## src/rtl/ale_alu_if.sv

```systemverilog
// Operand, opcode and result/flag bundle between the register file, ALU and writeback mux.
interface ale_alu_if #(
    parameter int N = 4
);
    logic [N-1:0] a;
    logic [N-1:0] b;
    logic [3:0]   alu_select;
    logic [N-1:0] result;
    logic [3:0]   flags;

    modport master (
        output a,
        output b,
        output alu_select,
        input  result,
        input  flags
    );

    modport slave (
        input  a,
        input  b,
        input  alu_select,
        output result,
        output flags
    );
endinterface

```

## src/rtl/ale_alu.sv

```systemverilog
// N-bit ALU with 11 opcodes; result and {Nf,Z,C,V} flags are registered with one cycle of latency.
module ale_alu #(
    parameter int N = 4
) (
    input logic    clk,
    input logic    rst,
    ale_alu_if.slave bus
);

    typedef enum logic [3:0] {
        OP_MOV = 4'd0,
        OP_ADD = 4'd1,
        OP_SUB = 4'd2,
        OP_MUL = 4'd3,
        OP_DIV = 4'd4,
        OP_XOR = 4'd5,
        OP_AND = 4'd6,
        OP_NOT = 4'd7,
        OP_SHL = 4'd8,
        OP_SHR = 4'd9,
        OP_CMP = 4'd10
    } aluOp_e;

    typedef enum logic [1:0] {
        FLAGS_FROM_RESULT,
        FLAGS_FROM_DIFF,
        FLAGS_CLEAR
    } flagSrc_e;

    localparam logic [N-1:0] SHIFT_LIMIT = N[N-1:0];

    logic [N-1:0]   result_q, result_d;
    logic [3:0]     flags_q, flags_d;

    logic [N:0]     sumFull;
    logic [N:0]     diffFull;
    logic [2*N-1:0] prodFull;
    logic [2*N-1:0] shlWide;
    logic [2*N-1:0] shrWide;
    logic [N-1:0]   divisor;
    logic [N-1:0]   quotient;
    logic           shiftOver;
    logic           addOverflow;
    logic           subOverflow;
    logic           carry;
    logic           overflow;
    flagSrc_e       flagSrc;

    // Full-width datapath results; each opcode picks and truncates what it needs.
    always_comb begin
        sumFull     = {1'b0, bus.a} + {1'b0, bus.b};
        diffFull    = {1'b0, bus.a} - {1'b0, bus.b};
        prodFull    = {{N{1'b0}}, bus.a} * {{N{1'b0}}, bus.b};
        divisor     = (bus.b == '0) ? {{(N-1){1'b0}}, 1'b1} : bus.b;
        quotient    = bus.a / divisor;
        shiftOver   = (bus.b >= SHIFT_LIMIT);
        shlWide     = {{N{1'b0}}, bus.a} << bus.b;
        shrWide     = {bus.a, {N{1'b0}}} >> bus.b;
        addOverflow = (bus.a[N-1] == bus.b[N-1]) && (sumFull[N-1] != bus.a[N-1]);
        subOverflow = (bus.a[N-1] != bus.b[N-1]) && (diffFull[N-1] != bus.a[N-1]);
    end

    always_comb begin
        result_d = '0;
        carry    = 1'b0;
        overflow = 1'b0;
        flagSrc  = FLAGS_FROM_RESULT;
        flags_d  = '0;

        case (bus.alu_select)
            OP_MOV: result_d = bus.a;
            OP_ADD: begin
                result_d = sumFull[N-1:0];
                carry    = sumFull[N];
                overflow = addOverflow;
            end
            OP_SUB: begin
                result_d = diffFull[N-1:0];
                carry    = diffFull[N];
                overflow = subOverflow;
            end
            OP_MUL: begin
                result_d = prodFull[N-1:0];
                carry    = |prodFull[2*N-1:N];
                overflow = |prodFull[2*N-1:N];
            end
            OP_DIV: begin
                if (bus.b == '0) begin
                    result_d = '1;
                    overflow = 1'b1;
                end else begin
                    result_d = quotient;
                end
            end
            OP_XOR: result_d = bus.a ^ bus.b;
            OP_AND: result_d = bus.a & bus.b;
            OP_NOT: result_d = ~bus.a;
            // Oversized shift amounts flush every operand bit out of the word.
            OP_SHL: begin
                if (shiftOver) begin
                    carry = |bus.a;
                end else begin
                    result_d = shlWide[N-1:0];
                    carry    = |shlWide[2*N-1:N];
                end
            end
            OP_SHR: begin
                if (shiftOver) begin
                    carry = |bus.a;
                end else begin
                    result_d = shrWide[2*N-1:N];
                    carry    = |shrWide[N-1:0];
                end
            end
            OP_CMP: begin
                result_d = result_q;
                flagSrc  = FLAGS_FROM_DIFF;
            end
            default: flagSrc = FLAGS_CLEAR;
        endcase

        case (flagSrc)
            FLAGS_FROM_RESULT: flags_d = {result_d[N-1], (result_d == '0), carry, overflow};
            FLAGS_FROM_DIFF:   flags_d = {diffFull[N-1], (diffFull[N-1:0] == '0), diffFull[N], subOverflow};
            default:           flags_d = '0;
        endcase
    end

    always_ff @(posedge clk) begin
        if (rst) begin
            result_q <= '0;
            flags_q  <= '0;
        end else begin
            result_q <= result_d;
            flags_q  <= flags_d;
        end
    end

    assign bus.result = result_q;
    assign bus.flags  = flags_q;

endmodule

```

## src/flat_wrapper.sv

```systemverilog
// flat-port wrapper written by rule: the top's interface ports become plain ports
module ale_alu_flat 
#(
    parameter int N = 4
)
  (clk, rst, bus_a, bus_b, bus_alu_select, bus_result, bus_flags);
  ale_alu_if #(.N(N)) bus_i ();
  input logic clk;
  input logic rst;
  input wire logic [$bits(bus_i.a)-1:0] bus_a;
  input wire logic [$bits(bus_i.b)-1:0] bus_b;
  input wire logic [$bits(bus_i.alu_select)-1:0] bus_alu_select;
  output wire logic [$bits(bus_i.result)-1:0] bus_result;
  output wire logic [$bits(bus_i.flags)-1:0] bus_flags;
  assign bus_i.a = bus_a;
  assign bus_i.b = bus_b;
  assign bus_i.alu_select = bus_alu_select;
  assign bus_result = bus_i.result;
  assign bus_flags = bus_i.flags;
  ale_alu #(.N(N)) u_core (.clk(clk), .rst(rst), .bus(bus_i));
endmodule
```

## config.mk

```make
export PLATFORM = ihp-sg13g2
export DESIGN_NAME = ale_alu_flat
export DESIGN_NICKNAME = d
export VERILOG_FILES = /design/src/rtl/ale_alu_if.sv /design/src/rtl/ale_alu.sv /design/src/flat_wrapper.sv
export SDC_FILE = /design/constraint.sdc
export NUM_CORES = 1
export LEC_CHECK = 0
export BUFFER_PORTS_ARGS = -buffer_cell sg13g2_buf_2
export CAP_MARGIN = 20
export CORE_UTILIZATION = 55
export CTS_CLUSTER_SIZE = 6
export DETAILED_ROUTE_END_ITERATION = 10
export GPL_TIMING_DRIVEN = 0
export PLACE_DENSITY_LB_ADDON = 0.3
export SYNTH_ARGS = -nofsm -noshare
export SYNTH_HDL_FRONTEND = slang
export SYNTH_SLANG_ARGS = --single-unit
```

## constraint.sdc

```tcl
create_clock -name clk -period 1.8 [get_ports clk]
set_input_delay 0.36 -clock clk [delete_from_list [all_inputs] [get_ports clk]]
set_output_delay 0.36 -clock clk [all_outputs]
set_load 0.005 [all_outputs]
```

==> results.md, run 1 <==
* Rows at 20
* Fin cells at 378
* Wirelength per Cell at 26.5 µm
* Metal3 WL at 4390 µm
* First-pass GRT wire length at 15700 µm
* Fmax at 583 MHz
* CP Class: primary input to register
* DP Area at 3860 µm²
* Worst Path Required at 1.85 ns
* DR iter-0 viols at 392
* Layout cell share with drive strength beyond 1 at 15.3%
* Startpoint Class: primary input
* Sw Pwr at 0.000230 W
* Placeable Area at 5950 µm²
* Primary FF master, synth: dfrbpq_1
* Syn. warnings at 1
* Pins over their fanout limit at 0
* MaxCap Viol Count at 0
* Tot GR Track Use at 10.8%
* Top-level port count at 22
* Grt total ovfl at 0
* PortBufs at 17
* Mux share of post-synthesis cell area at 3.15%
* Seq/Total Area, Yosys at 11.3%
* XOR/XNOR share of the synthesized area at 5.46%
* Switching share of power at 33.8%
* CTS buffer count at 3
* Worst Hold Path Cells at 2
* Detailed Place HPWL at 8110 µm
* Worst vdd ir at 0.00221 V
* Final core utilization at 67.8%
* Hold buffer count at cts at 0
* Via count at 2621
* Internal Power at 0.000449 W
* Synthesized area per cell at 10.7 µm²
* Hold Crit Class: primary input to register
* Initial Utilization at 58.1%
* N_diodes at 0
* Final hold vios at 0
* Area grow syn2layout at 16.7%
* Simple-Gate Fraction of Synth Area at 43.5%
* Register share of total power at 37.9%
* Wire length on Metal4 at 1380 µm
* Clock buffer depth at 2
* Die Ht at 114 µm
* Power per cell area at 168 nW/µm²
* Cell area after layout at 4030 µm²
* Tapcells at 0
* Antenna viol nets, final at 0
* Clk sinks at 8
* Total leakage power at 138 nW
* Main combinational cell family by area after synthesis: simple AND/OR/NAND/NOR gates
* WL Metal2 at 4220 µm
* Clock transition at path regs at 0.03 ns
* Routed Wire Length at 10000 µm
* H-tree Lvls at 1
* Part of the cycle the worst path needs at 95.3%
* DIE WIDTH at 114 µm
* DRC at 0
* Maximum number of pins on one net before global-route repair at 9
* Signal arrival time at the worst endpoint at 1.76 ns
* Gate Count Post-Synth at 322
* Clock Latency Late Sink at 0.16 ns
* R2r worst-path depth at 6
* Die ar. at 13100 µm²
* Nets at 394
* Largest fanout on the critical path at 8
* Clock power share at 14.3%
* Final GP Congestion at 0.493
* Initial antenna violation count at 0
* Number of global-route vias before repair at 2497
* Endpoint type of the worst setup path: register
* Min Tclk post-route at 1.72 ns
* Status: complete, no violations
* Hold_ws at 0.343 ns
* Initial DRT Pass Iterations at 5
* Logic pwr share at 47.8%
* Synth unique cells at 32
* Worst-margin pin slew at 0.432 ns
* Clock skew at 0.000449 ns
* DR vias/cell at 6.93
* FF+latch count, synth at 8
* Post-synthesis compound-gate area fraction at 25.7%
* Rel. slew slack at 82.8%
* Final Max Slew Viols at 0
* Post-Syn Area at 3460 µm²
* Clk root buf: buf_4
* Dpl cells at 373
* TritonCTS clock tree: built
* # setup viols final at 0
-- timing repair --
| item | 4_1_cts | 5_1_grt |
|---|---|---|
| pin swaps | 1 | 9 |
| gates resized for setup | 7 | 22 |
| setup buffers | 1 | 1 |
| endpoints found under the setup margin | 2 | 5 |
-- placed cells by master, fill, tap and decap left out, drive strengths merged --
master,netlist,final
or2,7,7
nand4,10,10
or4,3,3
nand3b,4,4
dfrbpq,8,8
a21o,12,12
tiehi,1,8
buf,27,76
xor2,7,7
nor3,18,18
xnor2,6,6
and3,2,2
a21oi,27,27
nor2,31,31
and2,5,5
mux2,6,6
nand2,38,38
a22oi,8,8
nor4,7,7
a221oi,9,9
and4,2,2
nand3,14,14
or3,5,5
inv,14,14
nor2b,10,10
nand2b,11,11
o21ai,30,30
-- power by group through the flow --
stage	combinational, W	sequential (W)	clock, W
finish	0.000325	0.000257	0.0000969
global route	0.000351	0.000258	0.000106
CTS	0.000302	0.000258	0.0000988
detailed placement	0.000298	0.000260	0
global placement	0.000276	0.000260	0
floorplan	0.000204	0.000260	0
-- worst paths after layout --
check                           slack, ns                   end            startpoint
worst min-delay path                 0.34  u_core.bus.result[2]                   rst
worst max-delay path                 0.08   u_core.bus.flags[2]              bus_a[2]
worst min register to register       0.49  u_core.bus.result[1]  u_core.bus.result[1]
worst max register to register       0.83   u_core.bus.flags[2]  u_core.bus.result[2]
-- flip-flops by register name, indices dropped and copies added (netlist names) --
signal and count:
u_core.bus.flags 4, u_core.bus.result 4
-- synthesized netlist by cell type (7+ instances only) --
cell type / number / area [µm²]
a21o_1: 12 / 152
nand4_1: 10 / 109
or2_1: 7 / 63.5
nand2_1: 38 / 276
nor3_1: 18 / 163
o21ai_1: 30 / 272
a22oi_1: 8 / 86.8
buf_2: 10 / 90.7
buf_1: 11 / 79.8
nand2b_1: 11 / 99.8
a21oi_1: 27 / 245
dfrbpq_1: 8 / 392
nand3_1: 14 / 127
nor2b_1: 9 / 81.6
nor2_1: 31 / 225
inv_1: 14 / 76.2
a221oi_1: 9 / 131
xor2_1: 7 / 102
-- cells by family (layout without fill, tap and decap cells) --
group | Yosys count | in the layout
xor gates and xnor gates | 13 | 13
and+or+nand+nor | 167 | 167
AOI/OAI and AO/OA | 86 | 86
DFF | 8 | 8
muxes | 6 | 6
other | 1 | 8
buffers and inverters | 41 | 90
-- per-stage QoR --
step / worst slack, ns / total power (W) / setup TNS [ns]
after floorplan: 0.307 / 0.000464 / 0
after global placement: -0.00415 / 0.000536 / -0.00415
after detailed placement: -0.313 / 0.000558 / -0.980
after CTS: 0.000873 / 0.000659 / 0
after global routing: -0.0162 / 0.000715 / -0.0162
final: 0.0848 / 0.000679 / 0
-- worst max-delay path: stages --
cell	delay, ns
buf_2	0.06
inv_1	0.06
buf_1	0.14
buf_1	0.23
nand2_1	0.14
nor2_1	0.10
a22oi_1	0.10
or4_1	0.22
o21ai_1	0.10
a21oi_1	0.11
a21o_1	0.12
-- layer usage --
| layer | GRT usage [%] | part of all wire [%] | up-vias |
|---|---|---|---|
| Metal1 | - | - | 1250 |
| Metal2 | 27.0 | 42 | 1143 |
| Metal3 | 16.2 | 44 | 222 |
| Metal4 | 1.18 | 14 | 6 |
| Metal5 | 0 | 0.19 | - |
-- area by class of cell --
cell class | count | area (µm²)
Inverter | 14 | 78.0
Multi-Input combinational cell | 272 | 2710
Tie cell | 8 | 58.1
Timing Repair Buffer | 46 | 428
Clock buffer | 3 | 43.5
Fill cell | 347 | 1920
Buffer | 27 | 323
Sequential cell | 8 | 392
No activity file was read; power rests on OpenSTA's default activity.
==> run 2: changes to the inputs <==
Settings changed: SETUP_SLACK_MARGIN from default to 0.1.
==> run 2 against run 1 <==
Effect of this change: critical path depth fell by 1; flip-flop and latch count did not move; final cell count rose by 2.1%; register-to-register slack got worse by 0.03 ns; clock skew barely moved; combinational power rose by 9.8%; critical endpoint unchanged; maximum frequency rose by 2.9%; via count rose by 6.3%; count of clock-buffer cells in the layout did not move; non-clock buffer count rose by 8; highest routed layer unchanged; sequential power barely moved; first-iteration DRC count fell by 1.8%.
==> results.md, run 2 (synthesis results as in run 1) <==
* Capturing point of the worst reg2reg path: u_core.bus.flags[2]
* # setup viols final at 0 (unchanged)
* CTS buffer count at 3 (unchanged)
* Die Ht at 114 µm (unchanged)
* Clock skew at 0.000768 ns (+0.000319 ns)
* Antenna viol nets, final at 0 (unchanged)
* DRC at 0 (unchanged)
* Startpoint Class: primary input
* RSZ-0062 raised after global routing: yes
* Worst vdd ir at 0.00218 V (-1.2%)
* Initial antenna violation count at 0 (unchanged)
* Power per cell area at 168 nW/µm² (-0.47%)
* Sequential cell area at 392 µm² (unchanged)
* Hold_ws at 0.341 ns (-0.00213 ns)
* Grt total ovfl at 0 (unchanged)
* R2r worst-path depth at 6 (unchanged)
* DIE WIDTH at 114 µm (unchanged)
* DR vias/cell at 7.22 (+4.1%)
* DP Area at 3860 µm² (unchanged)
* Switching share of power at 33.9% (+0.11 points)
* Hold Crit Class: primary input to register
* Internal Power at 0.000470 W (+4.6%)
* Clk sinks at 8 (unchanged)
* Tapcells at 0 (unchanged)
* Total leakage power at 134 nW (-3.2%)
* PortBufs at 17 (unchanged)
* N_diodes at 0 (unchanged)
* Largest fanout on the critical path at 8 (unchanged)
* Endpoint type of the worst setup path: register
* CP Class: primary input to register
* Multi-input gate area at 2730 µm² (+0.74%)
* Detailed Place HPWL at 8110 µm (unchanged)
* Final Max Slew Viols at 0 (unchanged)
* Part of the cycle the worst path needs at 92.6% (-2.7 points)
* R2R Setup Slk at 0.80 ns (-0.03 ns)
* Rows at 20 (unchanged)
* Metal3 WL at 4510 µm (+2.5%)
* Hold path startpoint: rst
* Worst-margin pin slew at 0.461 ns (+0.0291 ns)
* Uppermost routed layer: Metal5
* Wirelength per Cell at 27.5 µm (+3.9%)
* Clock Latency Late Sink at 0.16 ns (about the same)
* TritonCTS clock tree: built
* Leading cell types in the layout, fill and taps excluded: buf_2, nand2_1, o21ai_1
* Logic pwr share at 50.2% (+2.4 points)
* Fin cells at 386 (+2.1%)
* Clock power share at 13.6% (-0.7 points)
* Placeable Area at 5950 µm² (unchanged)
* Via count at 2785 (+6.3%)
* Maximum number of pins on one net before global-route repair at 9 (unchanged)
* Die ar. at 13100 µm² (unchanged)
* Cell area after layout at 4250 µm² (+5.3%)
* Final core utilization at 71.3% (+3.6 points)
* MaxCap Viol Count at 0 (unchanged)
* WL Metal2 at 4240 µm (+0.50%)
* Initial Utilization at 58.1% (unchanged)
* Pins over their fanout limit at 0 (unchanged)
* Status: complete, no violations
* Layout cell share with drive strength beyond 1 at 18.1% (+2.8 points)
* CP Capture Point: u_core.bus.flags[2]
* Dpl cells at 373 (unchanged)
* Wire length on Metal4 at 1840 µm (+33%)
* Worst Path Required at 1.85 ns (about the same)
* Clock buffer depth at 2 (unchanged)
* H-tree Lvls at 1 (unchanged)
* Top-level port count at 22 (unchanged)
* DR iter-0 viols at 385 (-1.8%)
* Routed Wire Length at 10600 µm (+6.1%)
* Fillers at 311 (-10%)
* Rel. slew slack at 81.6% (-1.2 points)
* Number of global-route vias before repair at 2524 (+1.1%)
* Nets at 402 (+2.0%)
* Area grow syn2layout at 22.8%
* Clk root buf: buf_4
* Final hold vios at 0 (unchanged)
* Tot GR Track Use at 10.9% (+0.14 points)
* Reg2reg start: u_core.bus.result[2]
* Fmax at 600 MHz (+2.9%)
* First-pass GRT wire length at 15900 µm (+1.4%)
* Sw Pwr at 0.000242 W (+5.1%)
* Min Tclk post-route at 1.67 ns (-0.0481 ns)
* Final GP Congestion at 0.493 (unchanged)
* Initial DRT Pass Iterations at 4 (-1)
* Signal arrival time at the worst endpoint at 1.71 ns (-0.05 ns)
* Critical Path Start: bus_b[1]
* Clock transition at path regs at 0.03 ns (about the same)
* Register share of total power at 36.2% (-1.7 points)
run 2: cell count changes in the layout (fill, tap and decap cells not counted), moves of 2 or more:
cell and delta:
nand2_1 -2, buf_2 +2, buf_8 +11, buf_4 -7
buf_1 +2, nand2_2 +2
run 2: repair_timing:
item                       in CTS  in global routing
hold buffers                    0                  0
resized for setup              22                 33
setup buffers                   5                  5
setup endpoints to repair       5                  7
pin swaps                       5                 18
run 2: worst max-delay path, cell delays in order:
cell and delay [ns]:
buf_2 0.08, buf_1 0.22, xnor2_1 0.23, xor2_1 0.11
nand2_1 0.06, nand4_1 0.17, nor4_2 0.15, nand4_1 0.14
nor2_1 0.08, a21o_1 0.10
run 2: worst min path at each step:
stage,endpoint,depth (start not counted)
6_report,u_core.bus.result[1],2
3_3_place_gp,u_core.bus.result[1],4
5_1_grt,u_core.bus.result[1],2
4_1_cts,u_core.bus.result[1],2
3_5_place_dp,u_core.bus.result[1],4
2_1_floorplan,u_core.bus.result[2],4
run 2: power by group through the flow:
stage / Clock [W] / Combinational (W) / Sequential [W]
floorplan: 0 / 0.000204 / 0.000260
finish: 0.0000970 / 0.000357 / 0.000258
detailed placement: 0 / 0.000298 / 0.000260
CTS: 0.0000988 / 0.000314 / 0.000258
global route: 0.000106 / 0.000381 / 0.000258
global placement: 0 / 0.000276 / 0.000260
run 2: metrics by stage:
stage | TNS [ns] | worst slack [ns] | total power, W
6_report | 0 | 0.133 | 0.000711
5_1_grt | 0 | 0.0327 | 0.000745
4_1_cts | 0 | 0.109 | 0.000671
3_5_place_dp | -0.980 | -0.313 | 0.000558
3_3_place_gp | -0.00415 | -0.00415 | 0.000536
2_1_floorplan | 0 | 0.307 | 0.000464
run 2: final cells by class:
| cell class | instances | share of cell area [%] |
|---|---|---|
| Tie cell | 8 | 1.37 |
| Inverter | 14 | 1.88 |
| Multi-Input combinational cell | 272 | 64.3 |
| Clock buffer | 3 | 1.03 |
| Sequential cell | 8 | 9.23 |
| Timing Repair Buffer | 54 | 14.0 |
| Buffer | 27 | 8.16 |
run 2: routing by layer:
layer   GRT usage (%)  up-vias
Metal1              -     1266
Metal2           26.9     1205
Metal3           16.4      301
Metal4           1.78       13
Metal5              0        -
==> run 3: changes to the inputs <==
Settings changed: RECOVER_POWER from default to 25.
==> run 3 against run 2 <==
Effect of this change: final area down 0.17%; final cell count stayed put; non-clock buffer count is the same; register-to-register slack about the same; critical path depth grew 2; wire length fell by 0.19%; die area unchanged; critical endpoint unchanged.
==> results.md, run 3 (synthesis results as in run 1) <==
* Final Max Slew Viols at 0 (unchanged)
* DIE WIDTH at 114 µm (unchanged)
* CTS buffer count at 3 (unchanged)
* Worst Path Required at 1.85 ns (about the same)
* Clock Latency Late Sink at 0.16 ns (about the same)
* Initial antenna violation count at 0 (unchanged)
* Min Tclk post-route at 1.67 ns (+0.00260 ns)
* TritonCTS clock tree: built
* Clk sinks at 8 (unchanged)
* Dpl cells at 373 (unchanged)
* Crit path top cell by count: buf_2
* Capturing point of the worst reg2reg path: u_core.bus.flags[2]
* DR vias/cell at 7.11 (-1.4%)
* Endpoint type of the worst setup path: register
* Largest fanout on the critical path at 8 (unchanged)
* Multi-input gate area at 2730 µm² (unchanged)
* Pins over their fanout limit at 0 (unchanged)
* Sequential cell area at 392 µm² (unchanged)
* Top-level port count at 22 (unchanged)
* Top delay family on crit path: compound AO/OA/AOI/OAI gates
* First-pass GRT wire length at 15900 µm (unchanged)
* Clk root buf: buf_4
* Startpoint Class: primary input
* H-tree Lvls at 1 (unchanged)
* Routed Wire Length at 10600 µm (-0.19%)
* Tot GR Track Use at 10.9% (unchanged)
* Worst Hold Path Cells at 2 (unchanged)
* Initial Utilization at 58.1% (unchanged)
* Worst vdd ir at 0.00235 V (+7.7%)
* Most common cell after layout, fill and taps aside: nand2_1
* Worst path slowest cell: a221oi_1
* Hold path startpoint: rst
* Fmax at 599 MHz (-0.16%)
* Final hold vios at 0 (unchanged)
* Placeable Area at 5950 µm² (unchanged)
* Part of the cycle the worst path needs at 92.8% (+0.14 points)
* R2R Setup Slk at 0.80 ns (about the same)
* Fin cells at 386 (unchanged)
* DR iter-0 viols at 476 (+24%)
* Final GP Congestion at 0.493 (unchanged)
* Worst-margin pin slew at 0.452 ns (-0.00900 ns)
* Tapcells at 0 (unchanged)
* Reg2reg start: u_core.bus.result[2]
* Number of global-route vias before repair at 2524 (unchanged)
* Layout cell share with drive strength beyond 1 at 17.1% (-1.0 points)
* DRC at 0 (unchanged)
* N_diodes at 0 (unchanged)
* Status: complete, no violations
* Cell area after layout at 4240 µm² (-0.17%)
* Wirelength per Cell at 27.5 µm (-0.19%)
* Grt total ovfl at 0 (unchanged)
* Nets at 402 (unchanged)
* Fillers at 314 (+0.96%)
* Area grow syn2layout at 22.6%
* MaxCap Viol Count at 0 (unchanged)
* Worst Hold End: u_core.bus.result[1]
* Total leakage power at 133 nW (-0.26%)
* Detailed Place HPWL at 8110 µm (unchanged)
* Hold buffer count at cts at 0 (unchanged)
* CP Class: primary input to register
* Initial DRT Pass Iterations at 4 (unchanged)
* Clock buffer depth at 2 (unchanged)
* RSZ-0062 raised after global routing: yes
* Rows at 20 (unchanged)
* Hold Crit Class: primary input to register
* Die ar. at 13100 µm² (unchanged)
* Hold_ws at 0.340 ns (-0.000597 ns)
* Power per cell area at 168 nW/µm² (about the same)
* Clock skew at 0.000774 ns (+0.00000597 ns)
* Leading cell types in the layout, fill and taps excluded: nand2_1, buf_1, buf_2, o21ai_1, nor2_1
* Crit-path max cell delay at 0.17 ns (-0.06 ns)
* DP Area at 3860 µm² (unchanged)
* Via count at 2745 (-1.4%)
* Worst Path Buf+Inv at 4 (+2)
* R2r worst-path depth at 6 (unchanged)
* Antenna viol nets, final at 0 (unchanged)
* Maximum number of pins on one net before global-route repair at 9 (unchanged)
* PortBufs at 17 (unchanged)
* Critical Path, Cell by Cell: buf_8 -> buf_2 -> buf_2 -> buf_2 -> and2_1 -> a22oi_1 -> a21o_1 -> nand4_1 -> a221oi_1 -> nand4_1 -> nor2_1 -> a21o_1
* # setup viols final at 0 (unchanged)
* Die Ht at 114 µm (unchanged)
* Rel. slew slack at 82.0% (+0.36 points)
* Clock transition at path regs at 0.03 ns (about the same)
* Signal arrival time at the worst endpoint at 1.72 ns (about the same)
==> run 3: cell count changes in the layout (fill, tap and decap cells not counted) <==
| cell | delta |
|---|---|
| buf_2 | -4 |
| buf_1 | +4 |
==> run 3: layer usage <==
| metal | vias to the layer above | global-route usage, % | wire [µm] |
|---|---|---|---|
| Metal5 | - | 0 | 44 |
| Metal2 | 1189 | 26.9 | 4230 |
| Metal4 | 10 | 1.78 | 1830 |
| Metal1 | 1264 | - | - |
| Metal3 | 282 | 16.4 | 4510 |
==> run 3: how the worst max path moves through the flow <==
stage / end / cells after the start / slack (ns) / startpoint
6_report: u_core.bus.flags[2] / 12 / 0.13 / bus_b[0]
2_1_floorplan: u_core.bus.flags[2] / 9 / 0.31 / bus_b[0]
4_1_cts: u_core.bus.flags[2] / 12 / 0.11 / bus_alu_select[0]
3_3_place_gp: u_core.bus.flags[2] / 10 / -0.004 / bus_b[3]
3_5_place_dp: u_core.bus.flags[2] / 13 / -0.31 / bus_a[1]
5_1_grt: u_core.bus.flags[2] / 10 / 0.03 / bus_a[3]
==> run 3: stage by stage <==
stage	worst slack (ns)	total power, W	util (%)	setup TNS (ns)
global route	0.0327	0.000745	71.2	0
finish	0.130	0.000710	71.2	0
global placement	-0.00415	0.000536	61.5	-0.00415
CTS	0.109	0.000671	67.8	0
detailed placement	-0.313	0.000558	64.8	-0.980
floorplan	0.307	0.000464	-	0
==> run 3: what timing repair did <==
action                                  in CTS  in global routing
resized for setup                           22                 33
setup buffers                                5                  5
pin swaps                                    5                 18
endpoints found under the setup margin       5                  7
==> run 3: layout make-up <==
| type | count | share of cell area (%) |
|---|---|---|
| tie | 8 | 1.37 |
| sequential | 8 | 9.25 |
| inverter | 14 | 1.88 |
| clock buffer | 3 | 1.03 |
| buffer | 27 | 8.18 |
| timing repair buffer | 54 | 13.9 |
| multi-input combinational | 272 | 64.4 |
==> run 3: power by group <==
group / internal (W) / switching, W
clock: 0.0000608 / 0.0000363
combinational: 0.000153 / 0.000202
sequential: 0.000255 / 0.00000289
==> run 3: worst register-to-register path, stage by stage, from the launching register on <==
cell	delay [ns]
dfrbpq_1	0.18
nand2_1	0.06
nand4_1	0.15
a221oi_1	0.17
nand4_1	0.14
nor2_1	0.08
a21o_1	0.10
